===== src/rtl/id_issue_scoreboard.sv =====
// Decode-stage issue controller: classifies the SPARC instruction in decode and checks
// it against a busy-bit register scoreboard. Also reports the stall cause and counts stall cycles.
module id_issue_scoreboard #(
    parameter int BUS_INST_WIDTH  = 32,
    parameter int MAX_OUTSTANDING = 4,
    parameter int STALL_CNT_WIDTH = 16
) (
    input  logic                       clk,
    input  logic                       reset,
    input  logic                       dec_valid,
    input  logic [BUS_INST_WIDTH-1:0]  dec_inst,
    input  logic                       ex_ready,
    input  logic                       wb_valid,
    input  logic [4:0]                 wb_rd,
    input  logic                       flush,
    output logic                       issue,
    output logic                       stall,
    output logic [1:0]                 stall_cause,
    output logic [31:0]                busy_vec,
    output logic [4:0]                 outstanding,
    output logic [STALL_CNT_WIDTH-1:0] stall_cycles
);

    // State encodings deliberately equal the stall_cause codes they track.
    typedef enum logic [1:0] {
        ST_RUN = 2'b00,
        ST_HAZ = 2'b01,
        ST_LIM = 2'b10,
        ST_EXW = 2'b11
    } stall_state_e;

    localparam logic [31:0] NOP_INST = 32'h0100_0000;

    logic [31:0]                inst;
    logic [1:0]                 op;
    logic [2:0]                 op2;
    logic                       i_bit;
    logic [4:0]                 rs1;
    logic [4:0]                 rs2;
    logic [4:0]                 rd;

    logic                       src1_used;
    logic                       src2_used;
    logic                       src3_used;
    logic                       wr_en;
    logic [4:0]                 dest;
    logic                       writes;

    logic [31:0]                wb_mask;
    logic [31:0]                eff_busy;
    logic                       clear_hit;
    logic                       set_hit;
    logic                       raw;
    logic                       full;
    logic                       can_go;

    logic [31:0]                busy_q, busy_d;
    logic [4:0]                 outstanding_q, outstanding_d;
    logic [STALL_CNT_WIDTH-1:0] stall_cycles_q, stall_cycles_d;
    logic [STALL_CNT_WIDTH-1:0] stall_entries_q, stall_entries_d;
    stall_state_e               state_q, state_d;

    assign inst  = dec_inst[31:0];
    assign op    = inst[31:30];
    assign op2   = inst[24:22];
    assign i_bit = inst[13];
    assign rs1   = inst[18:14];
    assign rs2   = inst[4:0];
    assign rd    = inst[29:25];

    // NOTE: every output of a combinational block gets a default first; otherwise a path
    // that skips an assignment makes synthesis infer a latch.
    always_comb begin
        src1_used = 1'b0;
        src2_used = 1'b0;
        src3_used = 1'b0;
        wr_en     = 1'b0;
        dest      = rd;
        unique case (op)
            2'b00: wr_en = (op2 == 3'b100) && (inst != NOP_INST);
            2'b01: begin
                wr_en = 1'b1;
                dest  = 5'd15;
            end
            2'b10: begin
                src1_used = 1'b1;
                src2_used = ~i_bit;
                wr_en     = 1'b1;
            end
            default: begin
                src1_used = 1'b1;
                src2_used = ~i_bit;
                if (inst[21]) src3_used = 1'b1;   // store reads rd as data
                else          wr_en     = 1'b1;
            end
        endcase
    end

    assign writes = wr_en && (dest != 5'd0);

    // A writeback in this cycle forwards, so its register no longer counts as pending.
    assign wb_mask   = wb_valid ? (32'd1 << wb_rd) : 32'd0;
    assign eff_busy  = busy_q & ~wb_mask;
    assign clear_hit = wb_valid && busy_q[wb_rd];

    assign raw  = (src1_used && eff_busy[rs1]) ||
                  (src2_used && eff_busy[rs2]) ||
                  (src3_used && eff_busy[rd]);
    assign full = writes &&
                  ((outstanding_q - 5'(clear_hit)) == 5'(MAX_OUTSTANDING));

    assign can_go  = dec_valid && !flush && !reset;
    assign issue   = can_go && !raw && !full && ex_ready;
    assign stall   = dec_valid && !issue && !reset;
    assign set_hit = issue && writes;

    always_comb begin
        stall_cause = 2'b00;
        if (can_go && !issue) begin
            if (raw)       stall_cause = 2'b01;
            else if (full) stall_cause = 2'b10;
            else           stall_cause = 2'b11;
        end
    end

    always_comb begin
        busy_d        = busy_q;
        outstanding_d = outstanding_q;
        if (flush) begin
            busy_d        = 32'd0;
            outstanding_d = 5'd0;
        end else begin
            if (clear_hit) busy_d[wb_rd] = 1'b0;
            if (set_hit)   busy_d[dest]  = 1'b1;
            // A set onto a register cleared in the same cycle nets to zero.
            outstanding_d = outstanding_q - 5'(clear_hit)
                          + 5'(set_hit && !eff_busy[dest]);
        end
    end

    always_comb begin
        state_d         = stall_state_e'(stall_cause);
        stall_cycles_d  = stall_cycles_q;
        stall_entries_d = stall_entries_q;
        if (stall && (stall_cycles_q != '1))
            stall_cycles_d = stall_cycles_q + 1'b1;
        if ((state_q == ST_RUN) && (state_d != ST_RUN) && (stall_entries_q != '1))
            stall_entries_d = stall_entries_q + 1'b1;
    end

    // NOTE: sequential state uses non-blocking assignments so every register samples
    // the pre-edge values, independent of statement order.
    always_ff @(posedge clk) begin
        if (reset) begin
            state_q         <= ST_RUN;
            busy_q          <= 32'd0;
            outstanding_q   <= 5'd0;
            stall_cycles_q  <= '0;
            stall_entries_q <= '0;
        end else begin
            state_q         <= state_d;
            busy_q          <= busy_d;
            outstanding_q   <= outstanding_d;
            stall_cycles_q  <= stall_cycles_d;
            stall_entries_q <= stall_entries_d;
        end
    end

    assign busy_vec     = busy_q;
    assign outstanding  = outstanding_q;
    assign stall_cycles = stall_cycles_q;

endmodule

===== config.mk =====
export PLATFORM = asap7
export DESIGN_NAME = id_issue_scoreboard
export DESIGN_NICKNAME = d
export VERILOG_FILES = /design/src/rtl/id_issue_scoreboard.sv
export SDC_FILE = /design/constraint.sdc
export NUM_CORES = 1
export LEC_CHECK = 0
export BUFFER_PORTS_ARGS = -buffer_cell BUFx2_ASAP7_75t_R
export CORE_ASPECT_RATIO = 0.7
export CORE_MARGIN = 1
export CORE_UTILIZATION = 60
export CORNER = BC
export CTS_CLUSTER_DIAMETER = 10
export DETAILED_ROUTE_END_ITERATION = 6
export GPL_ROUTABILITY_DRIVEN = 1
export PLACE_DENSITY = 0.85
export SYNTH_ARGS = -nofsm -noshare
export SYNTH_HDL_FRONTEND = slang
export SYNTH_SLANG_ARGS = --single-unit

===== constraint.sdc =====
# times in ps, capacitances in fF
create_clock -name clk -period 742 [get_ports clk]
set_clock_uncertainty 5 [all_clocks]
set_input_delay 74.2 -clock clk [delete_from_list [all_inputs] [get_ports clk]]
set_output_delay 74.2 -clock clk [all_outputs]
set_load 5 [all_outputs]

==> key figures, run 1 <==
Synthesis
  • Mean Syn Cell Area: 0.113 um2
  • Sequential fraction of the synthesis area: 19.8%
  • Prevailing post-synth register cell: DFFHQNx1
  • Distinct cells, synth: 47
  • Cell Area, Synth: 77.9 um2
  • Ys async rst share: 0%
  • Synth Register Bits: 53
  • Syn Inst Count: 688
  • Synth warn: 1
  • Syn Nets: 731

Layout
  • Nets@finish: 784
  • Fraction of layout cells with a size suffix above 1: 34.8%
  • Fin area: 84.3 um2
  • N_diodes: 0
  • Filler cells: 694
  • Area of the multi-input gates: 54.6 um2
  • Layout area overhead: 8.29%
  • Sequential Area: 15.5 um2

Routing
  • Highest metal layer with signal wires: M6
  • M2 wire length: 707 um
  • DR WL/cell: 2.77 um
  • First-pass DRT Iterations: 4
  • DRC: 0
  • Post-route antenna net violation count: 0
  • Initial drt markers: 328
  • Vias/cell: 9.05
  • Total wire length: 2250 um
  • M4 wire length: 486 um
  • DR WL M3: 968 um
  • Via count: 7349

Setup path
  • CP dominant cell by count: BUFx2
  • Critical path class: input port to output pin
  • Startpoint types: input port
  • Crit-path slowest cell: AND4x1
  • Required time worst endpoint: 663 ps
  • Critical path buffer and inverter count: 3
  • Crit-path max FO: 43
  • Slowest stage delay, CP: 59 ps
  • Arr. time, crit path: 447 ps
  • Top delay family on crit path: simple AND/OR/NAND/NOR gates
  • Crit path cell chain: BUFx2 > INVx1 > AND4x1 > AOI211x1 > OA21x2 > OR4x1 > AO33x2 > AO211x2 > OR2x2 > NAND2x1 > NOR3x1 > BUFx2
  • Endpoint type of the worst setup path: output pin

Global route
  • Vias in the first global route: 6521
  • First-pass GRT wire length: 3410 um
  • Largest net degree at the start of global routing: 44
  • Gr usage total: 14.8%
  • Grt total ovfl: 0

Clock tree
  • Clock Sink Count: 53
  • Clock tree buffer depth: 2
  • Htree depth: 2
  • Worst skew pair latency: 48 ps
  • Worst-path clk slew: 25 ps
  • CTS tree: done
  • CTS Hold Bufs: 0
  • Postcts setup bufs: 0
  • Post_cts resized: 0
  • CTS Buf Count: 5
  • CTS root buffer: BUFx4

Pwr
  • Leak Pwr: 54.3 nW
  • Maximum VDD drop: 0.00144 V
  • PD cells: 3200 nW/um2

STA
  • Least-Margin Pin Slew: 152 ps
  • Clock period minus final worst setup slack: 526 ps
  • Endpoints failing hold: 0
  • FMAX: 1900 MHz
  • Final Setup Violations: 0
  • Rel. slew slack: 52.4%
  • RSZ-0062 raised after global routing: false
  • Hold_ws: 35.8 ps
  • Slew Limit Fails: 0
  • Final period util: 70.9%
  • Setup tns final: 0 ps

Hold path
  • Hold Path Class: register to register

Placement
  • HPWL Detailed: 1730 um
  • Placement-stage cell area: 82.6 um2
  • Routability cong.: 0.650
  • Number of port buffers: 89

Die
  • Die width: 15.6 um
  • Die Y: 11.5 um
  • Total I/O pin count: 100
  • Initial Utilization: 60.8%
  • Core area: 128 um2
  • Rows: 35
  • Die area: 180 um2

Outcome
  • Outcome: finished clean

Flow run
  • Max-cap violations: 0
-- cells in the mapped netlist (3+ instances only) --
cell | count | area (um2)
OAI21x1 | 10 | 1.17
OA31x2 | 3 | 0.656
AOI21x1 | 17 | 1.98
INVx1 | 90 | 3.94
AND4x1 | 16 | 1.63
DFFHQNx1 | 53 | 15.5
OR2x2 | 15 | 1.31
OR3x1 | 37 | 3.24
NOR2x1 | 27 | 2.36
AO21x1 | 38 | 3.32
NOR3x1 | 7 | 1.12
NAND3x1 | 3 | 0.481
AND2x2 | 64 | 5.60
XNOR2x2 | 10 | 1.60
OR4x1 | 17 | 1.74
BUFx3 | 5 | 0.437
AND3x1 | 49 | 4.29
AO221x1 | 14 | 2.04
AOI211x1 | 16 | 2.80
XNOR2x1 | 4 | 0.700
NAND2x1 | 47 | 4.11
OA33x2 | 4 | 0.583
OR5x1 | 10 | 1.17
AOI221x1 | 5 | 1.02
AND5x1 | 5 | 0.583
AOI22x1 | 3 | 0.437
OA211x2 | 25 | 2.92
AO32x1 | 12 | 1.40
BUFx6f | 5 | 0.729
OAI22x1 | 3 | 0.437
OA21x2 | 21 | 2.14
AO31x2 | 3 | 0.700
BUFx2 | 31 | 2.26
-- where the power goes --
| part | switching, mW | leakage (nW) | internal (mW) |
|---|---|---|---|
| Clock | 0.0424 | 1.41 | 0.0539 |
| Sequential | 0.000786 | 8.74 | 0.108 |
| Combinational | 0.0414 | 44.1 | 0.0235 |
-- worst paths after layout --
path	startpoint	endpoint	slack [ps]	cells after the start
worst min register to register	stall_cycles[15]	stall_cycles[15]	36	1
worst max register to register	busy_vec[3]	busy_vec[22]	376	11
worst min-delay path	stall_cycles[15]	stall_cycles[15]	36	1
worst max-delay path	wb_rd[0]	stall_cause[1]	216	12
-- through the flow --
stage,instances,util (%),setup WS [ps],total power [mW]
2_1_floorplan,688,-,332,0.168
3_3_place_gp,804,64.5,228,0.175
3_5_place_dp,804,64.5,223,0.176
4_1_cts,812,65.8,223,0.268
5_1_grt,812,65.8,212,0.274
6_report,812,65.8,216,0.270
-- cell usage in the layout (no fill, tap or decap), types with 4 or more instances in the layout --
cell and n:
AOI221x1 5, AND2x2 64, XNOR2x2 10, OA33x2 4, OR4x1 17, AOI21x1 17
OA211x2 25, OAI21x1 10, NOR2x1 27, BUFx4 5, NAND2x1 47, INVx1 90
AO21x1 38, AO32x1 12, OR3x1 37, AND4x1 16, DFFHQNx1 53, AND5x1 5
OR2x2 15, AOI211x1 16, OR5x1 10, XNOR2x1 4, AO221x1 14, BUFx2 89
OA21x2 21, NOR3x1 7, AND3x1 49
-- cell families after synthesis --
kind of cell | synth area share [%]
flops | 19.8
simple gates | 37.7
xor+xnor | 2.96
compound gates | 29.5
buf+inv | 10.0
-- routing by layer --
metal  vias to the layer above  global-route usage (%)
M5                          10                    3.31
M2                        3680                    34.6
M6                           0                       0
M3                         948                    26.4
M1                        2569                       -
M7                           -                       0
M4                         142                    8.46
-- flip-flops by register name, indices dropped and copies added (netlist names) --
register	flops
busy_vec	32
stall_cycles	16
outstanding	5
-- final cells by class --
cell class                      instances  share of cell area, %
Clock buffer                            7                   1.64
Clock inverter                          1                  0.415
Inverter                               91                   4.74
Multi-Input combinational cell        501                   64.8
Sequential cell                        53                   18.3
Tap cell                               70                   2.42
Timing Repair Buffer                   89                   7.69
(Power assumes the default switching activity.)
==> run 2: changes to the inputs <==
--- a/config.mk
+++ b/config.mk
@@ -8,12 +8,12 @@
 export BUFFER_PORTS_ARGS = -buffer_cell BUFx2_ASAP7_75t_R
 export CORE_ASPECT_RATIO = 0.7
 export CORE_MARGIN = 1
-export CORE_UTILIZATION = 60
+export CORE_UTILIZATION = 53
 export CORNER = BC
 export CTS_CLUSTER_DIAMETER = 10
 export DETAILED_ROUTE_END_ITERATION = 6
 export GPL_ROUTABILITY_DRIVEN = 1
-export PLACE_DENSITY = 0.85
+export PLACE_DENSITY = 0.8
 export SYNTH_ARGS = -nofsm -noshare
 export SYNTH_HDL_FRONTEND = slang
 export SYNTH_SLANG_ARGS = --single-unit
==> constraint.sdc (replaced) <==
# times in ps, capacitances in fF
create_clock -name clk -period 440 [get_ports clk]
set_clock_uncertainty 5 [all_clocks]
set_input_delay 44 -clock clk [delete_from_list [all_inputs] [get_ports clk]]
set_output_delay 44 -clock clk [all_outputs]
set_load 5 [all_outputs]
==> key figures, run 2 (synthesis results as in run 1) <==
Layout
  • Post-Layout Cell Count: 825 (+1.6%)
  • Fin area: 84.3 um2 (about the same)
  • Final Util: 58.6% (-7.3 points)
  • Commonest non-fill, non-tap cell in the layout: INVx1
  • Fraction of layout cells with a size suffix above 1: 35.6% (+0.78 points)
  • Nets@finish: 794 (+1.3%)
  • Layout area overhead: 8.31% (about the same)
  • Largest register FFs: 32 (unchanged)
  • N_diodes: 0 (unchanged)
  • Most frequent cells in the layout: INVx1, BUFx2, AND2x2, DFFHQNx1, AND3x1

Global route
  • Grt total ovfl: 0 (unchanged)
  • First-pass GRT wire length: 3410 um (+0.12%)
  • Vias in the first global route: 6334 (-2.9%)
  • Largest net degree at the start of global routing: 31 (-30%)
  • Gr usage total: 13.4% (-1.4 points)

STA
  • Endpoints failing hold: 0 (unchanged)
  • Final period util: 95.9%
  • Setup tns final: 0 ps (unchanged)
  • FMAX: 2370 MHz
  • Setup WS post-layout: 18.0 ps (-198 ps)
  • Slew Limit Fails: 0 (unchanged)
  • Final Setup Violations: 0 (unchanged)
  • Least-Margin Pin Slew: 158 ps (+5.36 ps)
  • Clock period minus final worst setup slack: 422 ps
  • Rel. slew slack: 50.7% (-1.7 points)
  • RSZ-0062 raised after global routing: false

Setup path
  • CP startpoint: wb_rd[1]
  • Arr. time, crit path: 373 ps (-74 ps)
  • Top delay family on crit path: simple AND/OR/NAND/NOR gates
  • Required time worst endpoint: 391 ps (-272 ps)
  • Crit path cell chain: BUFx2 > INVx1 > OA211x2 > AO21x1 > AO32x1 > OR4x1 > AND5x1 > OR4x2 > OR2x2 > NAND2x1 > NOR3x1 > BUFx2
  • Slowest stage delay, CP: 43 ps (-16 ps)
  • Critical path buffer and inverter count: 3 (unchanged)
  • Reg-to-reg startpoint: busy_vec[3]
  • CP dominant cell by count: BUFx2
  • Endpoint type of the worst setup path: output pin
  • Critical path class: input port to output pin
  • Crit-path slowest cell: OA211x2
  • Crit-path max FO: 12 (-72%)
  • Startpoint types: input port

Placement
  • Placement-stage cell area: 83.6 um2 (+1.3%)
  • HPWL Detailed: 1780 um (+3.1%)
  • Routability cong.: 0.686 (+5.5%)
  • Placed insts: 818 (+1.7%)
  • DP Worst Slack: 25.4 ps (-198 ps)
  • Number of port buffers: 89 (unchanged)

Routing
  • Initial drt markers: 219 (-33%)
  • Vias/cell: 8.89 (-1.8%)
  • Post-route antenna net violation count: 0 (unchanged)
  • Total wire length: 2260 um (+0.71%)
  • DRC: 0 (unchanged)
  • First-pass DRT Iterations: 4 (unchanged)
  • DR WL/cell: 2.74 um (-0.87%)
  • Via count: 7331 (-0.24%)

Clock tree
  • CTS root buffer: BUFx4
  • Clock Sink Count: 53 (unchanged)
  • Post_cts resized: 0 (unchanged)
  • Postcts setup bufs: 0 (unchanged)
  • CTS Buf Count: 5 (unchanged)
  • CTS tree: done
  • CTS Hold Bufs: 0 (unchanged)
  • Clock tree buffer depth: 2 (unchanged)
  • Worst skew pair latency: 48 ps (about the same)
  • Worst-path clk slew: 22 ps (-3 ps)
  • Htree depth: 2 (unchanged)

Pwr
  • Comb power frac: 28.7% (+4.6 points)
  • Leak Pwr: 54.2 nW (-0.20%)
  • PD cells: 4640 nW/um2 (+45%)
  • Sw Pwr: 0.137 mW (+62%)
  • Maximum VDD drop: 0.00208 V (+45%)
  • Flop pwr share: 46.8% (+6.6 points)
  • Switching share of power: 35.0% (+3.7 points)
  • Internal power: 0.254 mW (+37%)
  • Clock group share of total power: 24.6% (-11 points)

Die
  • Die Y: 12.1 um (+5.3%)
  • Core area: 144 um2 (+12%)
  • Die width: 16.5 um (+5.6%)
  • Die area: 200 um2 (+11%)
  • Initial Utilization: 54.1% (-6.7 points)
  • Total I/O pin count: 100 (unchanged)
  • Rows: 37 (+5.7%)

Hold path
  • Hold Path Class: input port to register
  • Hold_sp: reset

Flow run
  • Max-cap violations: 0 (unchanged)

Outcome
  • Outcome: finished clean
run 2: changes by cell type in the layout (fill, tap and decap cells not counted), sizes merged:
cell	before	now
INV	91	93
BUF	96	104
CKINVDC	1	0
run 2: cell type report:
cell class	instances	area, um2
inverter	91	3.99
clock inverter	2	0.190
multi-input combinational	501	54.6
tap	74	2.16
sequential	53	15.5
clock buffer	5	0.510
timing repair buffer	99	7.42
fill	786	59.7
run 2: worst paths after layout:
check | slack, ps | cells past startpoint | to
min | 10 | 2 | stall_cycles[15]
min reg2reg | 35 | 1 | stall_cycles[15]
max | 18 | 12 | stall_cause[1]
max reg2reg | 83 | 11 | busy_vec[13]
run 2: metal layers:
layer | vias to the layer above | GRT usage (%) | routed length [um]
M7 | - | 0 | 0
M6 | 0 | 0 | 4
M5 | 4 | 2.84 | 86
M4 | 128 | 5.74 | 448
M3 | 898 | 23.4 | 953
M2 | 3715 | 34.2 | 769
M1 | 2586 | - | -
run 2: worst reg2reg max path, stage delays in order, from the launching register on:
cell	delay, ps
DFFHQNx1	63
NAND2x1	11
OA211x2	27
OA21x2	17
OA21x2	16
OR4x1	37
AND5x1	28
OR4x2	38
NOR3x2	31
AND3x1	41
AO21x1	19
AND2x2	15
run 2: through the flow:
step / hold WS, ps / power [mW]
CTS: 8.64 / 0.389
detailed placement: 34.5 / 0.300
global placement: 33.6 / 0.298
finish: 10.1 / 0.391
global route: 9.88 / 0.399
floorplan: 32.6 / 0.283
run 2: power by group through the flow:
stage / Combinational, mW / Clock [mW] / Sequential (mW)
2_1_floorplan: 0.0924 / 0 / 0.190
3_3_place_gp: 0.108 / 0 / 0.191
3_5_place_dp: 0.109 / 0 / 0.191
4_1_cts: 0.110 / 0.0963 / 0.183
5_1_grt: 0.115 / 0.101 / 0.183
6_report: 0.112 / 0.0961 / 0.183
==> run 3: changes to the inputs <==
--- a/config.mk
+++ b/config.mk
@@ -12,7 +12,7 @@
 export CORNER = BC
 export CTS_CLUSTER_DIAMETER = 10
 export DETAILED_ROUTE_END_ITERATION = 6
-export GPL_ROUTABILITY_DRIVEN = 1
+export GPL_ROUTABILITY_DRIVEN = 0
 export PLACE_DENSITY = 0.8
 export SYNTH_ARGS = -nofsm -noshare
 export SYNTH_HDL_FRONTEND = slang
==> constraint.sdc (replaced) <==
# times in ps, capacitances in fF
create_clock -name clk -period 440 [get_ports clk]
set_clock_uncertainty 5 [all_clocks]
set_input_delay 44 -clock clk [delete_from_list [all_inputs] [get_ports clk]]
set_output_delay 44 -clock clk [all_outputs]
set_load 10 [all_outputs]
==> key figures, run 3 (synthesis results as in run 1) <==
Outcome
  • Outcome: finished clean

Routing
  • Initial drt markers: 293 (+34%)
  • Post-route antenna net violation count: 0 (unchanged)
  • Total wire length: 2230 um (-1.4%)
  • Vias/cell: 8.84 (-0.53%)
  • DRC: 0 (unchanged)
  • First-pass DRT Iterations: 4 (unchanged)
  • Via count: 7301 (-0.41%)
  • DR WL/cell: 2.70 um (-1.5%)

Pwr
  • Design Power: 0.427 mW (+9.1%)
  • Maximum VDD drop: 0.00239 V (+15%)
  • Clock group share of total power: 30.2% (+5.6 points)
  • Flop pwr share: 42.9% (-3.9 points)
  • PD cells: 5040 nW/um2 (+8.5%)
  • Leak Pwr: 54.6 nW (+0.81%)
  • Switching share of power: 33.5% (-1.6 points)
  • Internal power: 0.284 mW (+12%)
  • Comb power frac: 26.9% (-1.8 points)
  • Sw Pwr: 0.143 mW (+4.2%)

Global route
  • Largest net degree at the start of global routing: 31 (unchanged)
  • Gr usage total: 13.2% (-0.22 points)
  • Grt total ovfl: 0 (unchanged)
  • First-pass GRT wire length: 3350 um (-1.8%)
  • Vias in the first global route: 6329 (-0.079%)

STA
  • Setup tns final: 0 ps (unchanged)
  • Setup WS post-layout: 10.8 ps (-7.16 ps)
  • Endpoints failing hold: 0 (unchanged)
  • Final period util: 97.5% (+1.6 points)
  • Rel. slew slack: 53.1% (+2.4 points)
  • Least-Margin Pin Slew: 150 ps (-7.60 ps)
  • Final Setup Violations: 0 (unchanged)
  • Slew Limit Fails: 0 (unchanged)
  • Clock period minus final worst setup slack: 429 ps (+7.16 ps)
  • FMAX: 2330 MHz (-1.7%)
  • RSZ-0062 raised after global routing: false

Setup path
  • Critical path buffer and inverter count: 3 (unchanged)
  • CP startpoint: wb_rd[1]
  • Worst r2r path cells: 11 (unchanged)
  • Crit-path max FO: 12 (unchanged)
  • Critical path class: input port to output pin
  • R2R Path End: busy_vec[23]
  • Reg-to-reg startpoint: busy_vec[28]
  • Startpoint types: input port
  • Slowest stage delay, CP: 43 ps (about the same)
  • Crit path cell chain: BUFx2 > INVx1 > OA211x2 > AO21x1 > AO32x1 > OR4x1 > AND5x1 > OR4x2 > OR2x2 > NAND2x1 > NOR3x1 > BUFx2
  • Arr. time, crit path: 380 ps (+7 ps)
  • Reg-to-reg setup timing slack: 82 ps (about the same)
  • Required time worst endpoint: 391 ps (about the same)
  • Endpoint type of the worst setup path: output pin
  • CP dominant cell by count: BUFx2
  • Crit-path slowest cell: OA211x2
  • Top delay family on crit path: simple AND/OR/NAND/NOR gates

Layout
  • Nets@finish: 794 (unchanged)
  • Largest register FFs: 32 (unchanged)
  • Fin area: 84.8 um2 (+0.50%)
  • Most frequent cells in the layout: INVx1, BUFx2, AND2x2, DFFHQNx1, AND3x1
  • N_diodes: 0 (unchanged)
  • Commonest non-fill, non-tap cell in the layout: INVx1
  • Layout area overhead: 8.86%
  • Fraction of layout cells with a size suffix above 1: 35.6% (+0.086 points)
  • Final Util: 58.9% (+0.29 points)

Clock tree
  • CTS Hold Bufs: 0 (unchanged)
  • CTS Buf Count: 5 (unchanged)
  • Worst skew pair latency: 48 ps (about the same)
  • Clock Sink Count: 53 (unchanged)
  • CTS tree: done
  • Clock tree buffer depth: 2 (unchanged)
  • Htree depth: 2 (unchanged)
  • Post_cts resized: 0 (unchanged)
  • Postcts setup bufs: 0 (unchanged)
  • CTS root buffer: BUFx4
  • Worst-path clk slew: 24 ps (+2 ps)

Flow run
  • Max-cap violations: 0 (unchanged)

Hold path
  • WHS Path Cells: 2 (unchanged)
  • Endpoint, Worst Hold: stall_cycles[15]
  • Hold Path Class: input port to register
  • Hold_sp: reset

Placement
  • Placement-stage cell area: 83.6 um2 (unchanged)
  • HPWL Detailed: 1770 um (-0.68%)
  • Number of port buffers: 89 (unchanged)
  • DP Worst Slack: 21.0 ps (-4.48 ps)

Die
  • Core area: 144 um2 (unchanged)
  • Rows: 37 (unchanged)
  • Die Y: 12.1 um (unchanged)
  • Initial Utilization: 54.1% (unchanged)
  • Total I/O pin count: 100 (unchanged)
  • Die area: 200 um2 (unchanged)
  • Die width: 16.5 um (unchanged)
## run 3: worst max-delay path by stage
stage | end | slack [ps] | depth (start not counted)
2_1_floorplan | stall_cause[1] | 71 | 10
3_3_place_gp | stall_cause[1] | 24 | 12
3_5_place_dp | stall_cause[1] | 21 | 12
4_1_cts | stall_cause[1] | 20 | 11
5_1_grt | stall_cause[1] | 6 | 12
6_report | stall_cause[1] | 11 | 12
## run 3: final cells by class
| class | count | area, um2 |
|---|---|---|
| Timing Repair Buffer | 99 | 7.42 |
| Multi-Input combinational cell | 501 | 54.6 |
| Sequential cell | 53 | 15.5 |
| Fill cell | 808 | 59.3 |
| Inverter | 91 | 3.99 |
| Clock inverter | 2 | 0.175 |
| Clock buffer | 6 | 0.948 |
| Tap cell | 74 | 2.16 |
## run 3: metal layers
layer / wire [um] / part of all wire (%) / vias to the layer above / global-route usage, %
M1: - / - / 2587 / -
M2: 770 / 35 / 3745 / 32.9
M3: 941 / 42 / 855 / 23.0
M4: 433 / 19 / 106 / 5.95
M5: 79 / 3.5 / 8 / 3.23
M6: 6 / 0.27 / 0 / 0.284
M7: 0 / 0 / - / 0
## run 3: through the flow
stage	hold slack, ps	std cells
after detailed placement	35.7	818
after global routing	8.84	826
after floorplan	32.6	688
after global placement	33.7	818
final	8.11	826
after CTS	8.01	826
## run 3: power by group through the flow
stage	clock (mW)	combinational, mW	sequential (mW)
finish	0.129	0.115	0.183
global route	0.134	0.118	0.183
CTS	0.128	0.112	0.183
detailed placement	0	0.112	0.191
global placement	0	0.111	0.191
floorplan	0	0.0955	0.190
